--- src/rtl/sync_fifo_pkg.sv ---
// Shared constants and helpers for the valid/ready handshake FIFO.
package sync_fifo_pkg;

    localparam string OUT_REG_TRUE = "TRUE";

    // Occupancy counter width: must hold DEPTH, or DEPTH+1 when the output register is present.
    function automatic int unsigned cnt_w(input int unsigned depth, input bit out_reg);
        return $clog2(depth + 32'(out_reg) + 32'd1);
    endfunction

endpackage

--- src/rtl/sync_fifo_hs_if.sv ---
// Write-side and read-side valid/ready handshake bundle for sync_fifo_hs.
interface sync_fifo_hs_if #(
    parameter int unsigned DATA_WIDTH = 8
);

    logic                  s_valid;
    logic                  s_ready;
    logic [DATA_WIDTH-1:0] s_data;
    logic                  m_valid;
    logic                  m_ready;
    logic [DATA_WIDTH-1:0] m_data;

    // slave: the FIFO itself; master: the surrounding producer/consumer pair.
    modport slave (
        input  s_valid, s_data, m_ready,
        output s_ready, m_valid, m_data
    );

    modport master (
        output s_valid, s_data, m_ready,
        input  s_ready, m_valid, m_data
    );

endinterface

--- src/rtl/sync_fifo_out_stage.sv ---
// Registered read port: holds the FIFO head, bypasses writes into an empty FIFO,
// and refills from the memory head whenever the register empties or is consumed.
module sync_fifo_out_stage #(
    parameter int unsigned DATA_WIDTH = 8
) (
    input  logic                  fifo_clk,
    input  logic                  fifo_rst,
    input  logic                  flush,
    input  logic                  wr_fire,
    input  logic [DATA_WIDTH-1:0] wr_data,
    input  logic                  mem_empty,
    input  logic [DATA_WIDTH-1:0] mem_rdata,
    input  logic                  m_ready,
    output logic                  m_valid,
    output logic [DATA_WIDTH-1:0] m_data,
    output logic                  bypass_c,
    output logic                  pop_c
);

    logic take_c;

    // The register can take a new beat when it is empty or its beat is leaving this cycle.
    assign take_c   = !m_valid || m_ready;
    assign bypass_c = take_c && mem_empty && wr_fire;
    assign pop_c    = take_c && !mem_empty;

    always_ff @(posedge fifo_clk or posedge fifo_rst) begin
        if (fifo_rst) begin
            m_valid <= 1'b0;
            m_data  <= '0;
        end else if (flush) begin
            m_valid <= 1'b0;
        end else if (take_c) begin
            m_valid <= bypass_c || pop_c;
            if (pop_c) begin
                m_data <= mem_rdata;
            end else if (bypass_c) begin
                m_data <= wr_data;
            end
        end
    end

endmodule

--- src/rtl/sync_fifo_hs.sv ---
// Single-clock FIFO with valid/ready on both sides, optional output register,
// almost-full/empty thresholds, synchronous flush and a peak-occupancy watermark.
module sync_fifo_hs
    import sync_fifo_pkg::*;
#(
    parameter int unsigned DATA_WIDTH = 8,
    parameter int unsigned DEPTH      = 16,
    parameter int unsigned AWIDTH     = $clog2(DEPTH),
    parameter string       OUT_REG    = "TRUE"
) (
    input  logic              fifo_clk,
    input  logic              fifo_rst,
    input  logic              fifo_flush,
    sync_fifo_hs_if.slave     bus,
    input  logic [AWIDTH:0]   afull_thresh,
    input  logic [AWIDTH:0]   aempty_thresh,
    output logic              fifo_almost_full,
    output logic              fifo_almost_empty,
    output logic [AWIDTH:0]   fifo_count,
    input  logic              wm_clr,
    output logic [AWIDTH:0]   fifo_peak
);

    localparam bit          HAS_OREG = (OUT_REG == OUT_REG_TRUE);
    localparam int unsigned PW       = AWIDTH + 1;
    localparam int unsigned CW       = cnt_w(DEPTH, HAS_OREG);
    localparam int unsigned CAP      = DEPTH + (HAS_OREG ? 32'd1 : 32'd0);
    localparam logic [CW-1:0] CAP_CNT = CW'(CAP);

    logic [PW-1:0]         wptr;
    logic [PW-1:0]         rptr;
    logic [DATA_WIDTH-1:0] mem [DEPTH];
    logic [CW-1:0]         count;
    logic [CW-1:0]         count_nxt;
    logic [CW-1:0]         peak;
    logic [CW-1:0]         peak_nxt;
    logic                  s_ready_q;

    logic                  wr_fire_c;
    logic                  rd_fire_c;
    logic                  mem_empty_c;
    logic                  mem_wr_c;
    logic                  mem_rd_c;
    logic [DATA_WIDTH-1:0] mem_rdata_c;

    assign wr_fire_c   = bus.s_valid && s_ready_q;
    assign rd_fire_c   = bus.m_valid && bus.m_ready;
    assign mem_empty_c = (wptr == rptr);
    assign mem_rdata_c = mem[rptr[AWIDTH-1:0]];

    // Read port: registered head with bypass, or the memory head read directly.
    if (HAS_OREG) begin : g_oreg
        logic bypass_c;
        logic pop_c;

        sync_fifo_out_stage #(
            .DATA_WIDTH (DATA_WIDTH)
        ) u_out_stage (
            .fifo_clk  (fifo_clk),
            .fifo_rst  (fifo_rst),
            .flush     (fifo_flush),
            .wr_fire   (wr_fire_c),
            .wr_data   (bus.s_data),
            .mem_empty (mem_empty_c),
            .mem_rdata (mem_rdata_c),
            .m_ready   (bus.m_ready),
            .m_valid   (bus.m_valid),
            .m_data    (bus.m_data),
            .bypass_c  (bypass_c),
            .pop_c     (pop_c)
        );

        assign mem_wr_c = wr_fire_c && !bypass_c && !fifo_flush;
        assign mem_rd_c = pop_c && !fifo_flush;
    end else begin : g_noreg
        logic m_valid_q;

        always_ff @(posedge fifo_clk or posedge fifo_rst) begin
            if (fifo_rst) begin
                m_valid_q <= 1'b0;
            end else begin
                m_valid_q <= (count_nxt != '0);
            end
        end

        assign bus.m_valid = m_valid_q;
        assign bus.m_data  = mem_rdata_c;
        assign mem_wr_c    = wr_fire_c && !fifo_flush;
        assign mem_rd_c    = rd_fire_c && !fifo_flush;
    end

    // Occupancy and watermark; flush drops every beat but leaves the watermark alone.
    always_comb begin
        count_nxt = count;
        peak_nxt  = peak;
        if (fifo_flush) begin
            count_nxt = '0;
        end else if (wr_fire_c && !rd_fire_c) begin
            count_nxt = count + CW'(1);
        end else if (!wr_fire_c && rd_fire_c) begin
            count_nxt = count - CW'(1);
        end
        if (wm_clr) begin
            peak_nxt = count_nxt;
        end else if (count_nxt > peak) begin
            peak_nxt = count_nxt;
        end
    end

    always_ff @(posedge fifo_clk or posedge fifo_rst) begin
        if (fifo_rst) begin
            wptr      <= '0;
            rptr      <= '0;
            count     <= '0;
            peak      <= '0;
            s_ready_q <= 1'b1;
        end else begin
            if (fifo_flush) begin
                wptr <= '0;
                rptr <= '0;
            end else begin
                if (mem_wr_c) begin
                    wptr <= wptr + PW'(1);
                end
                if (mem_rd_c) begin
                    rptr <= rptr + PW'(1);
                end
            end
            count     <= count_nxt;
            peak      <= peak_nxt;
            s_ready_q <= (count_nxt != CAP_CNT);
        end
    end

    // Storage array carries no reset; only the pointers define what is valid.
    always_ff @(posedge fifo_clk) begin
        if (mem_wr_c) begin
            mem[wptr[AWIDTH-1:0]] <= bus.s_data;
        end
    end

    assign bus.s_ready       = s_ready_q;
    assign fifo_count        = count;
    assign fifo_peak         = peak;
    assign fifo_almost_full  = (count >= afull_thresh);
    assign fifo_almost_empty = (count <= aempty_thresh);

    a_no_write_when_full : assert property (
        @(posedge fifo_clk) disable iff (fifo_rst) (count == CAP_CNT) |-> !wr_fire_c
    );

    a_hold_while_stalled : assert property (
        @(posedge fifo_clk) disable iff (fifo_rst || fifo_flush)
        (bus.m_valid && !bus.m_ready) |=> (bus.m_valid && $stable(bus.m_data))
    );

endmodule
--- src/flat_wrapper.sv ---
// flat-port wrapper written by rule: the top's interface ports become plain ports
module sync_fifo_hs_flat import sync_fifo_pkg::*;
#(
    parameter int unsigned DATA_WIDTH = 8,
    parameter int unsigned DEPTH      = 16,
    parameter int unsigned AWIDTH     = $clog2(DEPTH),
    parameter string       OUT_REG    = "    "
)
  (fifo_clk, fifo_rst, fifo_flush, afull_thresh, aempty_thresh, fifo_almost_full, fifo_almost_empty, fifo_count, wm_clr, fifo_peak, bus_s_valid, bus_s_data, bus_m_ready, bus_s_ready, bus_m_valid, bus_m_data);
  sync_fifo_hs_if #(.DATA_WIDTH(DATA_WIDTH)) bus_i ();
  input  logic fifo_clk;
  input  logic fifo_rst;
  input  logic fifo_flush;
  input  logic [AWIDTH:0] afull_thresh;
  input  logic [AWIDTH:0] aempty_thresh;
  output logic fifo_almost_full;
  output logic fifo_almost_empty;
  output logic [AWIDTH:0] fifo_count;
  input  logic wm_clr;
  output logic [AWIDTH:0] fifo_peak;
  input wire logic [$bits(bus_i.s_valid)-1:0] bus_s_valid;
  input wire logic [$bits(bus_i.s_data)-1:0] bus_s_data;
  input wire logic [$bits(bus_i.m_ready)-1:0] bus_m_ready;
  output wire logic [$bits(bus_i.s_ready)-1:0] bus_s_ready;
  output wire logic [$bits(bus_i.m_valid)-1:0] bus_m_valid;
  output wire logic [$bits(bus_i.m_data)-1:0] bus_m_data;
  assign bus_i.s_valid = bus_s_valid;
  assign bus_i.s_data = bus_s_data;
  assign bus_i.m_ready = bus_m_ready;
  assign bus_s_ready = bus_i.s_ready;
  assign bus_m_valid = bus_i.m_valid;
  assign bus_m_data = bus_i.m_data;
  sync_fifo_hs #(.DATA_WIDTH(DATA_WIDTH), .DEPTH(DEPTH), .AWIDTH(AWIDTH), .OUT_REG(OUT_REG)) u_core (.fifo_clk(fifo_clk), .fifo_rst(fifo_rst), .fifo_flush(fifo_flush), .bus(bus_i), .afull_thresh(afull_thresh), .aempty_thresh(aempty_thresh), .fifo_almost_full(fifo_almost_full), .fifo_almost_empty(fifo_almost_empty), .fifo_count(fifo_count), .wm_clr(wm_clr), .fifo_peak(fifo_peak));
endmodule
--- config.mk ---
export PLATFORM = asap7
export DESIGN_NAME = sync_fifo_hs_flat
export DESIGN_NICKNAME = d
export VERILOG_FILES = /design/src/rtl/sync_fifo_pkg.sv /design/src/rtl/sync_fifo_hs_if.sv /design/src/rtl/sync_fifo_out_stage.sv /design/src/rtl/sync_fifo_hs.sv /design/src/flat_wrapper.sv
export SDC_FILE = /design/constraint.sdc
export NUM_CORES = 1
export LEC_CHECK = 0
export BUFFER_PORTS_ARGS = -buffer_cell BUFx2_ASAP7_75t_R
export CORE_MARGIN = 1
export CORE_UTILIZATION = 35
export CORNER = TC
export DETAILED_ROUTE_END_ITERATION = 7
export HOLD_SLACK_MARGIN = 10.0
export PLACE_DENSITY_LB_ADDON = 0.3
export SETUP_SLACK_MARGIN = 50.0
export SYNTH_ARGS = -nofsm -noshare
export SYNTH_HDL_FRONTEND = slang
export SYNTH_HIERARCHICAL = 1
export SYNTH_MINIMUM_KEEP_SIZE = 0
export SYNTH_SLANG_ARGS = --single-unit
--- constraint.sdc ---
# times in ps, capacitances in fF
create_clock -name fifo_clk -period 590 [get_ports fifo_clk]
set_clock_uncertainty 20 [all_clocks]
set_input_delay 59 -clock fifo_clk [delete_from_list [all_inputs] [get_ports fifo_clk]]
set_output_delay 59 -clock fifo_clk [all_outputs]
set_load 0.5 [all_outputs]
======== Yosys cells after proc, flatten, opt, wreduce, memory -nomap -nowiden ========
Memories as Yosys holds them, arrays and structs flattened.
Cells that the tools add are included.
storage, ports and cells
  register bits after elaboration ......... 22
  bits in latches ......................... 0
  memory bits (writable) .................. 128
  bits in read-only memories .............. 0
  input port bits ......................... 24
  output and inout bits ................... 22
  word-level logic and storage cells ...... 39
  memories kept ........................... 1
memories
  name        depth  width  rd ports  clocked after memory_dff  wr ports  RTL line            text
  u_core.mem  16     8      1         0                         1         sync_fifo_hs.sv:32  logic [DATA_WIDTH-1:0] mem [DEPTH];
operators by class
  $add $sub $neg .......................... 4
  multiply operators ...................... 0
  divide/modulo/power cells ............... 0
  $lt $le $gt $ge ......................... 3
  eq/ne operators ......................... 1
  shift-type cells ........................ 0
  mux-type cells .......................... 11
  bitwise logic cells ..................... 0
  reduce and logical (&&, ||, !) cells .... 13
operators by type and width
  cell                                                                count
  5-bit 2-to-1 mux                                                    9
  5-bit by 1-bit adder with 5-bit output, second input constant       3
  1-bit logical AND                                                   6
  2-bit nonzero test                                                  3
  5-bit greater-or-equal comparator                                   1
  5-bit greater-than comparator                                       1
  5-bit <= comparator                                                 1
  5-bit inequality test, second input constant                        1
  5-bit nonzero test                                                  1
  5-bit by 1-bit subtractor with 5-bit output, second input constant  1
  1-bit zero test                                                     3
  1-bit 2-to-1 mux                                                    2

======== Longest topological paths before layout ========
Gate-level depths: netlist of run 1.
  depth after elaboration ................. 9
  mapped depth ............................ 11

======== Least setup slack after synthesis of run 1 ========
No wires, ideal clock.
  path type ............................... flip-flop to flip-flop
  start point ............................. reg u_core.s_ready_q (netlist: u_core/bus.s_ready)
  end point ............................... reg u_core.peak[2] (netlist: u_core/fifo_peak[2])
  library setup time ...................... 18.8 ps
  data arrival time ....................... 332.9 ps
  setup slack ............................. 218.3 ps
  cell stages (with the launch flop) ...... 12
  clock period less this slack ............ 371.7 ps
  path through ............................ DFFASRHQNx1 > INVx4 > OA211x2 > BUFx6f > AND5x1 > OR4x1 > BUFx6f > OR2x2 > MAJx2 > NOR2x2 > OA21x2 > AO21x2
on the way
  cells in the longest elaborated chain, start to end .. 8
RTL lines
  element                                  RTL line             text
  from (decl)                              sync_fifo_hs.sv:37   logic s_ready_q;
  from (signal assigned)                   sync_fifo_hs.sv:131  s_ready_q <= (count_nxt != CAP_CNT);
  1-bit logical AND (*)                    sync_fifo_hs.sv:46   assign wr_fire_c = bus.s_valid && s_ready_q;
  1-bit zero test                          sync_fifo_hs.sv:100  end else if (!wr_fire_c && rd_fire_c) begin
  1-bit logical AND                        sync_fifo_hs.sv:100
  5-bit 2-to-1 mux                         sync_fifo_hs.sv:100
  5-bit 2-to-1 mux (*)                     sync_fifo_hs.sv:98   end else if (wr_fire_c && !rd_fire_c) begin
  5-bit 2-to-1 mux (*)                     sync_fifo_hs.sv:96   if (fifo_flush) begin
  net u_core.count_nxt[3]                  sync_fifo_hs.sv:34   logic [CW-1:0] count_nxt;
  5-bit greater-than comparator (*)        sync_fifo_hs.sv:105  end else if (count_nxt > peak) begin
  2-bit nonzero test (no source line) (*)  --
  to (signal assigned)                     sync_fifo_hs.sv:130  peak <= peak_nxt;
  to (decl)                                sync_fifo_hs.sv:35   logic [CW-1:0] peak;
Mark *: on every way through the listed nets, which the timed path passes. The rest lies on a longest branch. The select of a mux whose other input is x is not followed.
A chain may end at the register's enable or synchronous reset.

======== Final worst setup path of run 1 ========
  start point ............................. reg u_core.rptr[0]
  end point ............................... out bus_m_data[7]
on the way
  cells in the longest elaborated chain, start to end .. 1
RTL lines
  element                 RTL line             text
  from (decl)             sync_fifo_hs.sv:31   logic [PW-1:0] rptr;
  from (signal assigned)  sync_fifo_hs.sv:126  rptr <= rptr + PW'(1);
  memory 16 x 8 bit       --
  to (decl)               flat_wrapper.sv:26   output wire logic [$bits(bus_i.m_data)-1:0] bus_m_data;
No other way between the ends.

==> reports/results.txt, run 1 <==
Sequential share of the synthesized area - 0.423
Routed WL - 2070 µm
Most frequent cells in the layout - AO21x1, DFFHQNx1, NOR2x1
Router iterations before antenna repair - 3
Ys Warns - 33
Max-slew violations - 0
Slew @ Worst Pin - 203 ps
Peak Freq - 2060 MHz
CTS tree - done
Detail Route Antenna Nets - 0
Register area - 44.9 µm²
CP Data Required Time - 511 ps
Top FF cell, synth - DFFHQNx1
Max cap viols - 0
Xor and xnor fraction of the mapped netlist area - 0.00618
Pwr/cell area - 8750 nW/µm²
First-pass GRT wire length - 3260 µm
Starting Density - 0.353
Final min period - 485 ps
Post-synthesis adder-cell area fraction - 0.0111
M3 wire length - 1030 µm
Final core utilization - 0.388
Iteration-0 DRC Markers - 102
Postcts setup bufs - 0
Final setup fails - 0
Worst EP arrival - 406 ps
H-tree depth - 4
Yosys top cell by area - DFFHQNx1
Area share of and/or/nand/nor cells after synthesis - 0.244
RSZ-0062 raised after global routing - no
Count of final hold-check violations - 0
Vias - 6,961
Area Growth Syn to Fin - 9.87%
Post-synth ARST share - 0.135
Cells after synthesis - 845
Maximum VDD drop - 2.48 mV
Nets - 909
Number of global-route vias before repair - 6,305
WS Path Type - register to primary output
Area contributors post-synth - DFFHQNx1, AO21x1, NOR2x1
Vias per cell - 6.78
# resized after CTS - 0
DRC viols - 0
GR Overflow Total - 0
Layout cell share with drive strength beyond 1 - 0.256
Number of port buffers - 45
Insertion delay to the later sink of the worst-skew pair - 84 ps
Setup TNS Final - 0 ps
# diodes - 0
Pin count of the biggest net entering global routing - 85
Worst setup EP type - primary output
GPL Wtd Cong - 0.531
Worst min path class - primary input to async pin
Clk sinks - 148
Total CTS buffers - 17
M4 WL - 110 µm
Chip Height - 19.4 µm
IO Pins - 46
Leak - 0.0998 µW
Total power - 1020 µW
Core ar. - 300 µm²
Row Count - 64
Post-synthesis compound-gate area fraction - 0.234
Crit Path Max Fanout - 84
DIE WIDTH - 19.4 µm
Dpl hpwl - 1340 µm
Most common cell after layout, fill and taps aside - AO21x1
M2 WL - 909 µm
Die footprint - 377 µm²
Synth top area share - 0.352
Total GRT Usage - 0.0675
Clock Tree Root - BUFx4
Worst Setup Start Kind - register
R2r setup slk - 203 ps
Tcrit/Tclk final - 0.823
Largest family of logic cells by synthesized area - simple AND/OR/NAND/NOR gates
Run status - complete, no violations
Mapped Area - 106 µm²
Slew HR - 0.364
Hold Slack - 13.7 ps
Clock Pin Slew Worst Setup and Hold Paths - 16 ps
Wire length per cell - 2.02 µm
Clock Path Buffers - 2
Average size of a mapped cell - 0.126 µm²
Synth cell types - 35
Multi-input logic area - 52.5 µm²
Flops & latches, synth - 148
Final-layout fill cell count - 1,440
metal layers:
layer  GRT usage  share of wire  vias up
M5        0.0128          0.013        0
M3         0.137           0.49      218
M1             -              -     2846
M6             0              0        0
M2         0.157           0.44     3871
M7             0              0        -
M4        0.0204          0.053       26
metrics by stage:
stage / instance area, µm² / worst slack (ps) / instances
floorplan: 107 / 218 / 864
global placement: 109 / 187 / 979
detailed placement: 109 / 186 / 979
CTS: 117 / 110 / 1026
global route: 117 / 89.8 / 1026
finish: 117 / 105 / 1026
worst paths after layout:
check                                              from                               to  depth (start not counted)
max                          u_core/rptr[0]$_DFFE_PP0P_                    bus_m_data[7]                          6
min                                            fifo_rst   u_core/fifo_count[1]$_DFF_PP0_                          3
max reg2reg                u_core/bus.s_ready$_DFF_PP1_  u_core/fifo_peak[1]$_DFFE_PP0P_                          9
min reg2reg                  u_core/mem[3][6]$_DFFE_PP_       u_core/mem[3][6]$_DFFE_PP_                          2
max in group asynchronous                      fifo_rst     u_core/bus.s_ready$_DFF_PP1_                          3
min in group fifo_clk                        fifo_flush   u_core/fifo_count[4]$_DFF_PP0_                          3
critical path, cell delays in order (launching register included):
cell	delay, ps
DFFASRHQNx1	65
BUFx6f	41
OA211x2	69
OR3x1	33
AND3x1	20
AO21x1	23
BUFx2	20
Yosys cell counts (all sizes together) (10+ instances only):
cell and count:
DFFASRHQN 20, BUF 63, OR3 28, OA21 27
OR2 15, NAND2 84, DFFHQN 128, OA211 59
OAI21 10, INV 82, AO21 142, NOR2 130
AND3 17
sequential cells by signal, summed over array words and instances (netlist names):
register / flops
u_core/mem: 128
u_core/fifo_count: 5
u_core/fifo_peak: 5
u_core/rptr: 4
u_core/wptr: 4
u_core/bus.m_valid: 1
u_core/bus.s_ready: 1
cell type report:
| type | instances | area share |
|---|---|---|
| multi-input cells | 551 | 0.450 |
| flip-flops and latches | 148 | 0.385 |
| clock buffers | 26 | 0.0472 |
| repair buffers | 65 | 0.0417 |
| well taps | 128 | 0.0320 |
| inverters | 82 | 0.0314 |
| tie cells | 20 | 0.00750 |
| clock inverters | 6 | 0.00475 |
power by group:
part / switching [µW] / total, µW / internal (µW)
clock: 122 / 322 / 199
combinational: 132 / 297 / 164
sequential: 39.8 / 402 / 362
timing repair:
item / 4_1_cts / 5_1_grt
endpoints found under the setup margin: 0 / 0
hold buffers: 15 / 0
hold endpoints to repair: 154 / 0
cell families (layout without fill, tap and decap cells):
kind of cell	count (synthesis)	in the layout
AO/OA/AOI/OAI	248	248
XOR/XNOR	4	4
adder cells (fa/ha/maj)	9	9
buffers and inverters	145	179
flip-flops	148	148
other	1	20
AND/OR/NAND/NOR	290	290
(Power assumes the default switching activity.)
==> run 2, diff against run 1 <==
Clock period 590 ps to 490 ps, I/O delays scaled along.
==> reports/results.txt, run 2 (synthesis results as in run 1) <==
Run status - complete, no violations (unchanged)
Area Growth Syn to Fin - 12.0% (was 9.87%)
Tcrit/Tclk final - 0.878
Total CTS buffers - 17 (unchanged)
Slew @ Worst Pin - 176 ps (was 203 ps)
Maximum VDD drop - 3.21 mV (was 2.48 mV)
H-tree depth - 4 (unchanged)
CP Data Required Time - 421 ps (was 511 ps)
Final min period - 430 ps
Crit path largest cell delay - 63 ps (was 69 ps)
Crit Path Max Fanout - 25 (was 84)
Slew HR - 0.449 (was 0.364)
DRC viols - 0 (unchanged)
GPL Wtd Cong - 0.531 (about the same)
Router iterations before antenna repair - 4 (was 3)
Hold Slack - 13.3 ps (was 13.7 ps)
Leak - 0.104 µW (was 0.0998 µW)
Multi-input logic area - 52.5 µm² (unchanged)
Most common cell after layout, fill and taps aside - AO21x1 (unchanged)
CTS tree - done (unchanged)
Sw power - 356 µW (was 295 µW)
Setup TNS Final - 0 ps (unchanged)
Most frequent cells in the layout - AO21x1, DFFHQNx1, NOR2x1 (unchanged)
Largest delay share family, worst path - buffers and inverters (was compound AO/OA/AOI/OAI gates)
Worst min path class - primary input to register (was primary input to async pin)
Row Count - 64 (unchanged)
RSZ-0062 raised after global routing - no (unchanged)
Nets - 928 (was 909)
Final setup fails - 0 (unchanged)
Number of global-route vias before repair - 6,459 (was 6,305)
Peak Freq - 2320 MHz
CP max-delay cell - DFFASRHQNx1 (was OA211x2)
Clock share of power - 0.306 (was 0.315)
Max FFs per register - 128 (unchanged)
Starting Density - 0.353 (unchanged)
Post-Place Cell Area - 110 µm² (was 109 µm²)
Core ar. - 300 µm² (unchanged)
Int Power - 893 µW (was 726 µW)
WS Path Type - register to primary output (unchanged)
GR Overflow Total - 0 (unchanged)
Worst Setup Start Kind - register (unchanged)
Register area - 44.9 µm² (unchanged)
Clock Pin Slew Worst Setup and Hold Paths - 16 ps (about the same)
Switching Fraction - 0.285 (was 0.289)
Detail Route Antenna Nets - 0 (unchanged)
Vias per cell - 6.90 (was 6.78)
Worst setup EP type - primary output (unchanged)
Total GRT Usage - 0.0700 (was 0.0675)
Final-layout fill cell count - 1,482 (was 1,440)
Clk sinks - 148 (unchanged)
Insertion delay to the later sink of the worst-skew pair - 84 ps (about the same)
Layout cell share with drive strength beyond 1 - 0.272 (was 0.256)
Vias - 7,200 (was 6,961)
Seq pwr share - 0.389 (was 0.394)
Iteration-0 DRC Markers - 184 (was 102)
# diodes - 0 (unchanged)
IO Pins - 46 (unchanged)
Pin count of the biggest net entering global routing - 98 (was 85)
Final instance area - 119 µm² (was 117 µm²)
Pwr/cell area - 10,500 nW/µm² (was 8750 nW/µm²)
Buf+Inv Stages, Crit Path - 3 (was 2)
Die footprint - 377 µm² (unchanged)
Max cap viols - 0 (unchanged)
Worst EP arrival - 361 ps (was 406 ps)
Max-slew violations - 0 (unchanged)
Combinational group share of total power - 0.305 (was 0.291)
Clock Path Buffers - 2 (unchanged)
Total power - 1250 µW (was 1020 µW)
Count of final hold-check violations - 0 (unchanged)
First-pass GRT wire length - 3370 µm (was 3260 µm)
Dpl hpwl - 1360 µm (was 1340 µm)
Clock Tree Root - BUFx4 (unchanged)
DIE WIDTH - 19.4 µm (unchanged)
Critical path, cell by cell - BUFx6f -> BUFx24 -> NAND2x1 -> OA211x2 -> OR3x1 -> AND3x1 -> AO21x1 -> BUFx2 (was BUFx6f -> OA211x2 -> OR3x1 -> AND3x1 -> AO21x1 -> BUFx2)
Number of port buffers - 45 (unchanged)
Wire length per cell - 2.12 µm (was 2.02 µm)
Chip Height - 19.4 µm (unchanged)
Routed WL - 2210 µm (was 2070 µm)
==> run 2: changes by cell type in the layout (fill, tap and decap cells not counted) <==
cell,change
BUFx4f,-1
BUFx24,+1
INVx2,+1
INVx3,+2
BUFx3,+1
BUFx2,+13
BUFx6f,+2
INVx1,-2
INVx5,-1
BUFx16f,+2
INVx6,-2
BUFx10,+1
==> run 2: stage by stage <==
step / utilization / cells / setup WS, ps
detailed placement: 0.365 / 981 / 92.5
finish: 0.396 / 1043 / 59.8
floorplan: - / 864 / 118
global placement: 0.365 / 981 / 96.9
global route: 0.396 / 1043 / 46.7
CTS: 0.392 / 1038 / 51.2
==> run 2: path summary, 6_finish.rpt <==
kind,start,endpoint,slack (ps),cells after the start
max in group asynchronous,fifo_rst,u_core/bus.s_ready$_DFF_PP1_,347,4
worst min-delay path,bus_s_data[4],u_core/mem[0][4]$_DFFE_PP_,13,3
worst min register to register,u_core/mem[3][4]$_DFFE_PP_,u_core/mem[3][4]$_DFFE_PP_,46,2
worst max register to register,u_core/bus.s_ready$_DFF_PP1_,u_core/fifo_peak[2]$_DFFE_PP0P_,108,9
worst max-delay path,u_core/rptr[0]$_DFFE_PP0P_,bus_m_data[6],60,8
min in group asynchronous,fifo_rst,u_core/fifo_count[1]$_DFF_PP0_,20,4
==> run 2: routing by layer <==
| layer | wire length, µm | part of all wire | vias up | track usage |
|---|---|---|---|---|
| M7 | 0 | 0 | - | 0 |
| M6 | 0 | 0 | 0 | 0 |
| M5 | 31 | 0.014 | 0 | 0.0155 |
| M4 | 130 | 0.059 | 32 | 0.0200 |
| M3 | 1090 | 0.49 | 291 | 0.145 |
| M2 | 956 | 0.43 | 3995 | 0.159 |
| M1 | - | - | 2882 | - |
==> run 2: area by class of cell <==
cell class	instances	share of cell area
multi-input combinational	551	0.442
sequential	148	0.378
timing repair buffer	84	0.0612
clock buffer	26	0.0471
tap	128	0.0314
inverter	82	0.0311
tie	20	0.00736
clock inverter	4	0.00245
==> run 2: timing repair <==
item,CTS,global route
hold buffers,27,1
gates resized for setup,6,7
pin swaps,0,3
cloned,0,2
setup buffers,0,2
hold endpoints to repair,159,2
endpoints found under the setup margin,8,8
==> run 2: tightest hold or removal path, stage by stage <==
cell and delay (ps):
BUFx2 15, BUFx2 36, AO21x1 30
==> run 2: power groups by stage <==
stage               clock network (µW)  registers [µW]  logic (µW)
floorplan                            0             487         313
global placement                     0             496         357
detailed placement                   0             495         358
CTS                                386             485         363
global route                       397             488         401
finish                             382             485         381
==> run 3, diff against run 2 <==
--- a/config.mk
+++ b/config.mk
@@ -6,4 +6,5 @@
 export NUM_CORES = 1
 export LEC_CHECK = 0
+export ABC_CLOCK_PERIOD_IN_PS = 490
 export BUFFER_PORTS_ARGS = -buffer_cell BUFx2_ASAP7_75t_R
 export CORE_MARGIN = 1
@@ -11,4 +12,5 @@
 export CORNER = TC
 export DETAILED_ROUTE_END_ITERATION = 7
+export GPL_TIMING_DRIVEN = 0
 export HOLD_SLACK_MARGIN = 10.0
 export PLACE_DENSITY_LB_ADDON = 0.3
==> constraint.sdc (replaced) <==
# times in ps, capacitances in fF
create_clock -name fifo_clk -period 490 [get_ports fifo_clk]
set_clock_uncertainty 20 [all_clocks]
set_input_delay 73.5 -clock fifo_clk [delete_from_list [all_inputs] [get_ports fifo_clk]]
set_output_delay 73.5 -clock fifo_clk [all_outputs]
set_load 0.5 [all_outputs]
==> reports/results.txt, run 3 (synthesis results as in run 1) <==
Iteration-0 DRC Markers - 180 (was 184)
Most common cell after layout, fill and taps aside - AO21x1 (unchanged)
Max cap viols - 0 (unchanged)
Buf+Inv Stages, Crit Path - 4 (was 3)
WS Path Type - register to primary output (unchanged)
Final-layout fill cell count - 1,493 (was 1,482)
Insertion delay to the later sink of the worst-skew pair - 88 ps (was 84 ps)
Final min period - 451 ps (was 430 ps)
Slew @ Worst Pin - 187 ps (was 176 ps)
Final cell count without fillers - 1,089 (was 1,043)
Vias per cell - 6.89 (was 6.90)
Worst EP arrival - 357 ps (was 361 ps)
Clock Path Buffers - 2 (unchanged)
GPL Wtd Cong - 0.587 (was 0.531)
Area Growth Syn to Fin - 15.3% (was 12.0%)
Leak - 0.111 µW (was 0.104 µW)
Worst min path class - primary input to register (unchanged)
Router iterations before antenna repair - 3 (was 4)
Largest delay share family, worst path - buffers and inverters (unchanged)
# diodes - 0 (unchanged)
Run status - complete, no violations (unchanged)
CTS tree - done (unchanged)
GR Overflow Total - 0 (unchanged)
Final core utilization - 0.407 (was 0.396)
Maximum VDD drop - 3.06 mV (was 3.21 mV)
Crit Reg-Reg Startpoint - u_core/bus.s_ready$_DFF_PP1_ (unchanged)
DIE WIDTH - 19.4 µm (unchanged)
CP Data Required Time - 397 ps (was 421 ps)
Count of final hold-check violations - 0 (unchanged)
Row Count - 64 (unchanged)
Critical path, cell by cell - BUFx6f -> BUFx12f -> BUFx6f -> OA211x2 -> OR3x1 -> AND3x1 -> AO21x1 -> BUFx3 (was BUFx6f -> BUFx24 -> NAND2x1 -> OA211x2 -> OR3x1 -> AND3x1 -> AO21x1 -> BUFx2)
Wire length per cell - 2.27 µm (was 2.12 µm)
Pwr/cell area - 10,200 nW/µm² (was 10,500 nW/µm²)
CP max-delay cell - DFFASRHQNx1 (unchanged)
Crit Path Max Fanout - 10 (was 25)
Starting Density - 0.353 (unchanged)
Dpl cells - 1,037 (was 981)
Post-Place Cell Area - 114 µm² (was 110 µm²)
HP Start - bus_s_data[6] (was bus_s_data[4])
Nets - 972 (was 928)
Number of port buffers - 45 (unchanged)
Slew HR - 0.417 (was 0.449)
Total CTS buffers - 17 (unchanged)
Total GRT Usage - 0.0800 (was 0.0700)
Layout cell share with drive strength beyond 1 - 0.308 (was 0.272)
Clk sinks - 148 (unchanged)
Clock Tree Root - BUFx4 (unchanged)
Chip Height - 19.4 µm (unchanged)
DRC viols - 0 (unchanged)
Final setup fails - 0 (unchanged)
Dpl hpwl - 1710 µm (was 1360 µm)
H-tree depth - 4 (unchanged)
Setup TNS Final - 0 ps (unchanged)
First-pass GRT wire length - 3730 µm (was 3370 µm)
Pin count of the biggest net entering global routing - 21 (was 98)
Final instance area - 122 µm² (was 119 µm²)
Detail Route Antenna Nets - 0 (unchanged)
Die footprint - 377 µm² (unchanged)
CP most frequent cell - BUFx6f
Tcrit/Tclk final - 0.920 (was 0.878)
Number of global-route vias before repair - 6,750 (was 6,459)
Worst setup EP type - primary output (unchanged)
RSZ-0062 raised after global routing - yes (was no)
Peak Freq - 2220 MHz (was 2320 MHz)
Most frequent cells in the layout - AO21x1, DFFHQNx1, NOR2x1 (unchanged)
Max FFs per register - 128 (unchanged)
Critical path origin - u_core/rptr[0]$_DFFE_PP0P_ (unchanged)
IO Pins - 46 (unchanged)
Crit path largest cell delay - 61 ps (was 63 ps)
Clock Pin Slew Worst Setup and Hold Paths - 16 ps (about the same)
Core ar. - 300 µm² (unchanged)
Max-slew violations - 0 (unchanged)
Total power - 1250 µW (about the same)
Vias - 7,505 (was 7,200)
Worst Setup Start Kind - register (unchanged)
Routed WL - 2470 µm (was 2210 µm)
run 3: cell count changes in the layout (fill, tap and decap cells not counted), sizes merged:
cell  previous run  this run
BUF            110       152
INV             86        90
run 3: power breakdown:
group	switching (µW)	internal, µW	total [µW]
sequential	45.2	436	482
combinational	183	230	413
clock	150	205	355
run 3: worst min-delay path, stage by stage:
cell    delay (ps)
BUFx2           15
BUFx2           25
AO21x1          24
run 3: final timing paths:
check / slack, ps / cells after the start / to
max in group asynchronous: 339 / 3 / u_core/bus.s_ready$_DFF_PP1_
min: 16 / 3 / u_core/mem[10][6]$_DFFE_PP_
max reg2reg: 97 / 11 / u_core/fifo_peak[0]$_DFFE_PP0P_
max: 39 / 8 / bus_m_data[0]
min reg2reg: 46 / 2 / u_core/mem[15][0]$_DFFE_PP_
min in group asynchronous: 27 / 3 / u_core/rptr[2]$_DFFE_PP0P_
run 3: cell type report:
cell class	count	area, µm²	share of cell area
well taps	128	3.73	0.0305
clock buffers	24	4.68	0.0382
clock inverters	8	0.729	0.00596
repair buffers	65	5.03	0.0411
inverters	82	3.72	0.0304
flip-flops and latches	148	44.9	0.367
plain buffers	63	6.11	0.0499
tie cells	20	0.875	0.00715
multi-input cells	551	52.6	0.430
run 3: per-layer routing:
| metal | vias up | track usage | routed length (µm) | share of wire |
|---|---|---|---|---|
| M5 | 0 | 0.0165 | 34 | 0.014 |
| M2 | 4155 | 0.193 | 1060 | 0.43 |
| M4 | 30 | 0.0240 | 184 | 0.075 |
| M1 | 2972 | - | - | - |
| M3 | 348 | 0.156 | 1190 | 0.48 |
| M7 | - | 0 | 0 | 0 |
| M6 | 0 | 0 | 0 | 0 |
run 3: per-stage QoR:
| stage | hold WS, ps | setup WS [ps] |
|---|---|---|
| floorplan | 44.3 | 118 |
| global placement | 45.6 | 72.3 |
| detailed placement | 45.2 | 72.5 |
| CTS | 12.8 | 38.5 |
| global route | 10.8 | 27.4 |
| finish | 15.7 | 39.1 |
run 3: what timing repair did:
| item | 4_1_cts | 5_1_grt |
|---|---|---|
| endpoints found under the hold margin | 61 | 0 |
| hold buffers | 12 | 0 |
| gates resized for setup | 51 | 6 |
| setup buffers | 2 | 2 |
| pin swaps | 16 | 7 |
| endpoints found under the setup margin | 8 | 10 |
| cloned | 4 | 0 |
